## config.mk

```make
export PLATFORM = ihp-sg13g2
export DESIGN_NAME = multiport_register_file
export DESIGN_NICKNAME = d
export VERILOG_FILES = /design/src/rtl/multiport_register_file.sv
export SDC_FILE = /design/constraint.sdc
export NUM_CORES = 2
export LEC_CHECK = 0
export BUFFER_PORTS_ARGS = -buffer_cell sg13g2_buf_2
export CELL_PAD_IN_SITES_DETAIL_PLACEMENT = 1
export CELL_PAD_IN_SITES_GLOBAL_PLACEMENT = 1
export CORE_ASPECT_RATIO = 0.9
export CORE_MARGIN = 24
export CORE_UTILIZATION = 45
export CTS_CLUSTER_DIAMETER = 80
export DETAILED_ROUTE_END_ITERATION = 8
export MAX_ROUTING_LAYER = Metal4
export PLACE_DENSITY_LB_ADDON = 0.25
export SLEW_MARGIN = 0
export SYNTH_ARGS = -nofsm -noshare
export SYNTH_HDL_FRONTEND = slang
export SYNTH_SLANG_ARGS = --single-unit
export TNS_END_PERCENT = 50
```

## constraint.sdc

```tcl
create_clock -name clk -period 4.4 [get_ports clk]
set_clock_uncertainty 0.15 [all_clocks]
set_input_delay 0.44 -clock clk [delete_from_list [all_inputs] [get_ports clk]]
set_output_delay 0.44 -clock clk [all_outputs]
set_load 0.005 [all_outputs]
```

## src/rtl/multiport_register_file.sv

```systemverilog
// rtl/multiport_register_file.sv - two-read/one-write register file with per-entry busy scoreboard (optional forwarding: RF_BYPASS_EN)
module multiport_register_file #(
    parameter int DATA_WIDTH = 32,
    parameter int ADDR_WIDTH = 5,
    parameter int ZERO_REG   = 1
) (
    input  logic                  clk,
    input  logic                  rst,
    input  logic                  wr_en,
    input  logic [ADDR_WIDTH-1:0] wr_addr,
    input  logic [DATA_WIDTH-1:0] wr_data,
    input  logic                  issue_en,
    input  logic [ADDR_WIDTH-1:0] issue_addr,
    input  logic [ADDR_WIDTH-1:0] rd_addr_a,
    input  logic [ADDR_WIDTH-1:0] rd_addr_b,
    output logic [DATA_WIDTH-1:0] rd_data_a,
    output logic [DATA_WIDTH-1:0] rd_data_b,
    output logic                  rd_busy_a,
    output logic                  rd_busy_b,
    output logic [ADDR_WIDTH:0]   busy_count
);

    localparam int DEPTH = 1 << ADDR_WIDTH;
    localparam bit ZR    = (ZERO_REG != 0);

    logic [DATA_WIDTH-1:0] mem_q [DEPTH];
    logic [DATA_WIDTH-1:0] mem_d [DEPTH];
    logic [DEPTH-1:0]      busy_q, busy_d;
    logic [ADDR_WIDTH:0]   busy_count_q, busy_count_d;
    logic                  wr_ok, issue_ok;

    // Writes and issues aimed at a hardwired-zero entry 0 are ignored
    always_comb begin
        wr_ok    = wr_en    && !(ZR && (wr_addr    == '0));
        issue_ok = issue_en && !(ZR && (issue_addr == '0));
    end

    // Next data, busy bits (set beats clear) and the population count of the new busy bits
    always_comb begin
        mem_d  = mem_q;
        busy_d = busy_q;
        if (wr_ok) begin
            mem_d[wr_addr]  = wr_data;
            busy_d[wr_addr] = 1'b0;
        end
        if (issue_ok) begin
            busy_d[issue_addr] = 1'b1;
        end
        busy_count_d = '0;
        for (int i = 0; i < DEPTH; i++) begin
            busy_count_d = busy_count_d + (ADDR_WIDTH+1)'(busy_d[i]);
        end
    end

    // State registers, cleared asynchronously while rst is low
    always_ff @(posedge clk or negedge rst) begin
        if (!rst) begin
            mem_q        <= '{default: '0};
            busy_q       <= '0;
            busy_count_q <= '0;
        end else begin
            mem_q        <= mem_d;
            busy_q       <= busy_d;
            busy_count_q <= busy_count_d;
        end
    end

    // Combinational read port A, optionally forwarding the same-cycle writeback
    always_comb begin
        rd_data_a = (ZR && (rd_addr_a == '0)) ? '0 : mem_q[rd_addr_a];
        rd_busy_a = busy_q[rd_addr_a];
`ifdef RF_BYPASS_EN
        if (wr_ok && (wr_addr == rd_addr_a)) begin
            rd_data_a = wr_data;
            if (!(issue_en && (issue_addr == rd_addr_a))) begin
                rd_busy_a = 1'b0;
            end
        end
`endif
    end

    // Combinational read port B, same rules as port A
    always_comb begin
        rd_data_b = (ZR && (rd_addr_b == '0)) ? '0 : mem_q[rd_addr_b];
        rd_busy_b = busy_q[rd_addr_b];
`ifdef RF_BYPASS_EN
        if (wr_ok && (wr_addr == rd_addr_b)) begin
            rd_data_b = wr_data;
            if (!(issue_en && (issue_addr == rd_addr_b))) begin
                rd_busy_b = 1'b0;
            end
        end
`endif
    end

    assign busy_count = busy_count_q;

endmodule
```

==> metrics.txt <==
# TYPE chip_impl_metric gauge
chip_impl_metric{name="vdd_drop_max",unit="uV"} 6940
chip_impl_metric{name="yosysSeqAreaShare",unit=""} 0.496
chip_impl_metric{name="tns",unit="ns"} 0
chip_impl_info{name="timing.setup.critical_path_class",value="primary input to register"} 1
chip_impl_metric{name="clock_sink_count",unit=""} 1029
chip_impl_metric{name="number_of_violations_reported_at_the_end_of_detailed_routing_iteration_0",unit=""} 1839
chip_impl_metric{name="final_nets",unit=""} 4434
chip_impl_metric{name="row_count",unit=""} 118
chip_impl_metric{name="syn_inst",unit=""} 3815
chip_impl_metric{name="antenna-diode-count",unit=""} 0
chip_impl_metric{name="grt.total_usage",unit=""} 0.154
chip_impl_metric{name="number_of_nets_produced_by_synthesis",unit=""} 3871
chip_impl_metric{name="timing.final.crit_share",unit=""} 0.797
chip_impl_metric{name="power.net_switching",unit="W"} 0.00645
chip_impl_info{name="cts-root-buf",value="sg13g2_buf_16"} 1
chip_impl_metric{name="drv_fanout",unit=""} 1
chip_impl_metric{name="netlist_area",unit="mm2"} 0.102
chip_impl_metric{name="worst_ep_arrival_time",unit="ns"} 3.65
chip_impl_metric{name="worstPathRequired",unit="ns"} 4.54
chip_impl_metric{name="static-leakage-power",unit="nW"} 7470
chip_impl_metric{name="drc_errors",unit=""} 0
chip_impl_info{name="timing.hold.worst.class",value="primary input to register"} 1
chip_impl_metric{name="die_height",unit="um"} 499
chip_impl_metric{name="globalRoute.totalOverflow",unit=""} 0
chip_impl_info{name="run_status",value="finished, violations left"} 1
chip_impl_metric{name="clock_latency",unit="ns"} 0.43
chip_impl_metric{name="number_of_antenna_violations_at_the_first_check_in_global_routing",unit=""} 3
chip_impl_metric{name="max-clock-path-buffers",unit=""} 4
chip_impl_metric{name="num_tap_cells",unit=""} 0
chip_impl_metric{name="antenna_left",unit=""} 0
chip_impl_metric{name="grt_pass1_wl",unit="um"} 347000
chip_impl_metric{name="wire_per_inst",unit="um"} 55.2
chip_impl_metric{name="route.detailed.vias_per_inst",unit=""} 7.96
chip_impl_metric{name="syn_to_final_growth",unit="%"} 11.6
chip_impl_metric{name="cp_max_fo",unit=""} 8
chip_impl_metric{name="io_buffers",unit=""} 127
chip_impl_metric{name="detail_route.wirelength.metal2",unit="um"} 123000
chip_impl_info{name="violations",value="fanout limit"} 1
chip_impl_info{name="tritoncts",value="done"} 1
chip_impl_metric{name="starting_density_of_the_core",unit=""} 0.455
chip_impl_metric{name="cts_htree_levels",unit=""} 5
chip_impl_metric{name="ios",unit=""} 128
chip_impl_metric{name="grt_start_max_net_pins",unit=""} 17
chip_impl_metric{name="die-area",unit="mm2"} 0.274
chip_impl_metric{name="core",unit="mm2"} 0.223
chip_impl_info{name="rsz0062_at_grt",value="no"} 1
chip_impl_info{name="critical_path.endpoint_type",value="register"} 1
chip_impl_metric{name="power_dens_cells",unit="mW/mm2"} 275
chip_impl_metric{name="floorplan.die.width",unit="um"} 549
chip_impl_metric{name="hpwl_reported_at_the_end_of_detailed_placement",unit="um"} 179000
chip_impl_metric{name="timing_hold_violations_final",unit=""} 0
chip_impl_metric{name="final_critical_path_time_including_i_o_delays_and_setup",unit="ns"} 3.51
chip_impl_metric{name="finalMaxSlewViolations",unit=""} 0
chip_impl_metric{name="drive_above_1_share",unit=""} 0.0826
chip_impl_metric{name="core_occupancy_in_the_finished_layout",unit=""} 0.508
chip_impl_metric{name="clock_power_share",unit=""} 0.305
chip_impl_metric{name="netSwitchingFraction",unit=""} 0.207
chip_impl_info{name="timing.critical_path.from_type",value="primary input"} 1
chip_impl_metric{name="max-cap-violations",unit=""} 0
chip_impl_metric{name="cts.reportedPaths.clkPinSlew",unit="ns"} 0.02
chip_impl_metric{name="filler_cell_count",unit=""} 12400
chip_impl_metric{name="detailroute.wirelength.metal4",unit="um"} 3260
chip_impl_metric{name="cell_internal_pwr",unit="W"} 0.0247
chip_impl_metric{name="number_of_buffers_created_by_cts",unit=""} 183
chip_impl_metric{name="postSynthRegisterBits",unit=""} 1029
chip_impl_metric{name="pwr-share-seq",unit=""} 0.517
chip_impl_metric{name="cts.repair_timing.setup_buffer_count",unit=""} 0
chip_impl_metric{name="detail_route.first_pass.iterations",unit=""} 5
chip_impl_metric{name="grt_pass1_vias",unit=""} 39200
chip_impl_metric{name="via_count",unit=""} 35000
chip_impl_metric{name="setup-violations-final",unit=""} 0
chip_impl_metric{name="synth.distinct_cells",unit=""} 34
chip_impl_metric{name="metal3RoutedLength",unit="um"} 116000
chip_impl_metric{name="finalWeightedCongestion",unit=""} 0.596
chip_impl_metric{name="pwr-share-comb",unit=""} 0.178
chip_impl_metric{name="postSynthAreaPerCell",unit="um2"} 26.6
chip_impl_metric{name="drt_total_wl",unit="um"} 242000
chip_impl_metric{name="tightestPinTransition",unit="ns"} 1.44
chip_impl_metric{name="synthesis.yosys.warnings",unit=""} 1
chip_impl_metric{name="max_freq",unit="MHz"} 285
chip_impl_metric{name="max-slew-margin-rel",unit=""} 0.427
==> placed cells by master (no fill, tap or decap), types with 2 or more instances in the layout <==
cell type / Yosys / routed
sg13g2_mux4_1: 547 / 547
sg13g2_nor4_1: 2 / 2
sg13g2_and2_1: 10 / 10
sg13g2_dlygate4sd3_1: 0 / 9
sg13g2_inv_1: 85 / 90
sg13g2_and4_1: 2 / 2
sg13g2_nor2_1: 29 / 29
sg13g2_a221oi_1: 35 / 35
sg13g2_nor3_1: 14 / 14
sg13g2_a21oi_1: 56 / 56
sg13g2_mux2_1: 1152 / 1152
sg13g2_dfrbpq_1: 1029 / 1029
sg13g2_xor2_1: 9 / 9
sg13g2_xnor2_1: 45 / 45
sg13g2_a22oi_1: 101 / 101
sg13g2_o21ai_1: 52 / 52
sg13g2_nand3_1: 21 / 21
sg13g2_buf_1: 462 / 701
sg13g2_nor2b_1: 22 / 22
sg13g2_or3_1: 2 / 2
sg13g2_inv_2: 0 / 4
sg13g2_nor2_2: 3 / 3
sg13g2_buf_2: 17 / 155
sg13g2_nand2_1: 68 / 68
sg13g2_or2_1: 5 / 5
sg13g2_buf_4: 5 / 3
sg13g2_nand2b_1: 13 / 13
sg13g2_nand3b_1: 2 / 2
sg13g2_nand4_1: 5 / 5
sg13g2_buf_16: 0 / 193
sg13g2_a21o_1: 11 / 11
==> power by group through the flow <==
stage / clock network, W / logic (W) / registers, W
floorplan: 0 / 0.00445 / 0.0158
global placement: 0 / 0.00548 / 0.0162
detailed placement: 0 / 0.00553 / 0.0162
CTS: 0.00951 / 0.00557 / 0.0161
global route: 0.00986 / 0.00604 / 0.0163
finish: 0.00951 / 0.00553 / 0.0161
==> state kept, by name, summed over array words and instances (netlist names) <==
| signal | count |
|---|---|
| busy_count | 6 |
| busy_q | 31 |
| mem_q | 992 |
==> through the flow <==
step           hold slack (ns)  total power [W]  worst slack (ns)  instances  instance area [um2]
2_1_floorplan            0.158           0.0203              1.26       3815               102000
3_3_place_gp             0.168           0.0216             0.589       4184               104000
3_5_place_dp             0.172           0.0217             0.482       4184               104000
4_1_cts               0.000630           0.0312              1.01       4397               113000
5_1_grt                0.00408           0.0322             0.731       4397               113000
6_report                 0.103           0.0312             0.893       4397               113000
==> kinds of logic (layout without fill, tap and decap cells) <==
kind of cell              Yosys count  in the layout  share of synthesized area
muxes                            1699           1699                      0.411
DFF                              1029           1029                      0.496
buffers and inverters             575           1157                     0.0412
AOI/OAI and AO/OA                 256            256                     0.0270
and+or+nand+nor                   201            201                     0.0167
xor gates and xnor gates           54             54                    0.00772
other                               1              1                  0.0000715
==> metal layers <==
layer	track usage	part of all wire	vias to the layer above
Metal1	-	-	17100
Metal2	0.255	0.51	17600
Metal3	0.194	0.48	374
Metal4	0.00141	0.013	0
Metal5	-	0	-
==> Yosys cell counts <==
cell | instances | area [um2]
sg13g2_mux2_1 | 1152 | 20900
sg13g2_dfrbpq_1 | 1029 | 50400
sg13g2_mux4_1 | 547 | 20800
sg13g2_buf_1 | 462 | 3350
sg13g2_a22oi_1 | 101 | 1100
sg13g2_inv_1 | 85 | 463
sg13g2_nand2_1 | 68 | 494
sg13g2_a21oi_1 | 56 | 508
sg13g2_o21ai_1 | 52 | 472
sg13g2_xnor2_1 | 45 | 653
sg13g2_a221oi_1 | 35 | 508
sg13g2_nor2_1 | 29 | 210
sg13g2_nor2b_1 | 22 | 200
sg13g2_nand3_1 | 21 | 191
sg13g2_buf_2 | 17 | 154
sg13g2_nor3_1 | 14 | 127
sg13g2_nand2b_1 | 13 | 118
sg13g2_a21o_1 | 11 | 140
sg13g2_and2_1 | 10 | 90.7
sg13g2_xor2_1 | 9 | 131
sg13g2_buf_8 | 6 | 142
sg13g2_buf_4 | 5 | 72.6
sg13g2_nand4_1 | 5 | 54.4
sg13g2_or2_1 | 5 | 45.4
sg13g2_nor2_2 | 3 | 32.7
sg13g2_and4_1 | 2 | 29.0
sg13g2_nand3b_1 | 2 | 25.4
sg13g2_nor4_1 | 2 | 21.8
sg13g2_or3_1 | 2 | 25.4
sg13g2_a21oi_2 | 1 | 14.5
sg13g2_and3_1 | 1 | 12.7
sg13g2_nand2_2 | 1 | 10.9
sg13g2_nor2b_2 | 1 | 12.7
sg13g2_tielo | 1 | 7.26
==> timing repair <==
action | CTS | global route
hold endpoints to repair | 17 | 0
hold buffers | 9 | 0
gates resized for setup | 0 | 0
==> final timing paths <==
kind | slack [ns] | startpoint | cells past startpoint | endpoint
max | 0.89 | wr_en | 17 | busy_count[4]
max reg2reg | 1.41 | busy_q[7] | 14 | busy_count[4]
min reg2reg | 0.18 | mem_q[894] | 1 | mem_q[894]
max in group asynchronous | 2.56 | rst | 7 | mem_q[83]
min in group asynchronous | 0.12 | rst | 1 | busy_count[5]
min | 0.10 | wr_data[14] | 2 | mem_q[334]
==> worst max-delay path: stages <==
cell and delay (ns):
sg13g2_buf_2 0.07, sg13g2_nor2b_1 0.28, sg13g2_nand3_1 0.42, sg13g2_a22oi_1 0.26, sg13g2_xnor2_1 0.15, sg13g2_xnor2_1 0.16
sg13g2_xor2_1 0.18, sg13g2_xnor2_1 0.22, sg13g2_xor2_1 0.35, sg13g2_mux2_1 0.24, sg13g2_nor4_1 0.16, sg13g2_nor2_1 0.08
sg13g2_xnor2_1 0.14, sg13g2_a21o_1 0.15, sg13g2_a22oi_1 0.15, sg13g2_a21oi_2 0.07, sg13g2_a221oi_1 0.14
==> layout make-up <==
class	count	area, um2	area share
flip-flops and latches	1029	50400	0.445
clock buffers	194	8780	0.0774
inverters	85	463	0.00408
tie cells	1	7.26	0.0000640
repair buffers	868	6680	0.0590
multi-input cells	2210	47000	0.414
clock inverters	10	67.1	0.000592
Note: power is estimated with default switching activity, not from simulation.
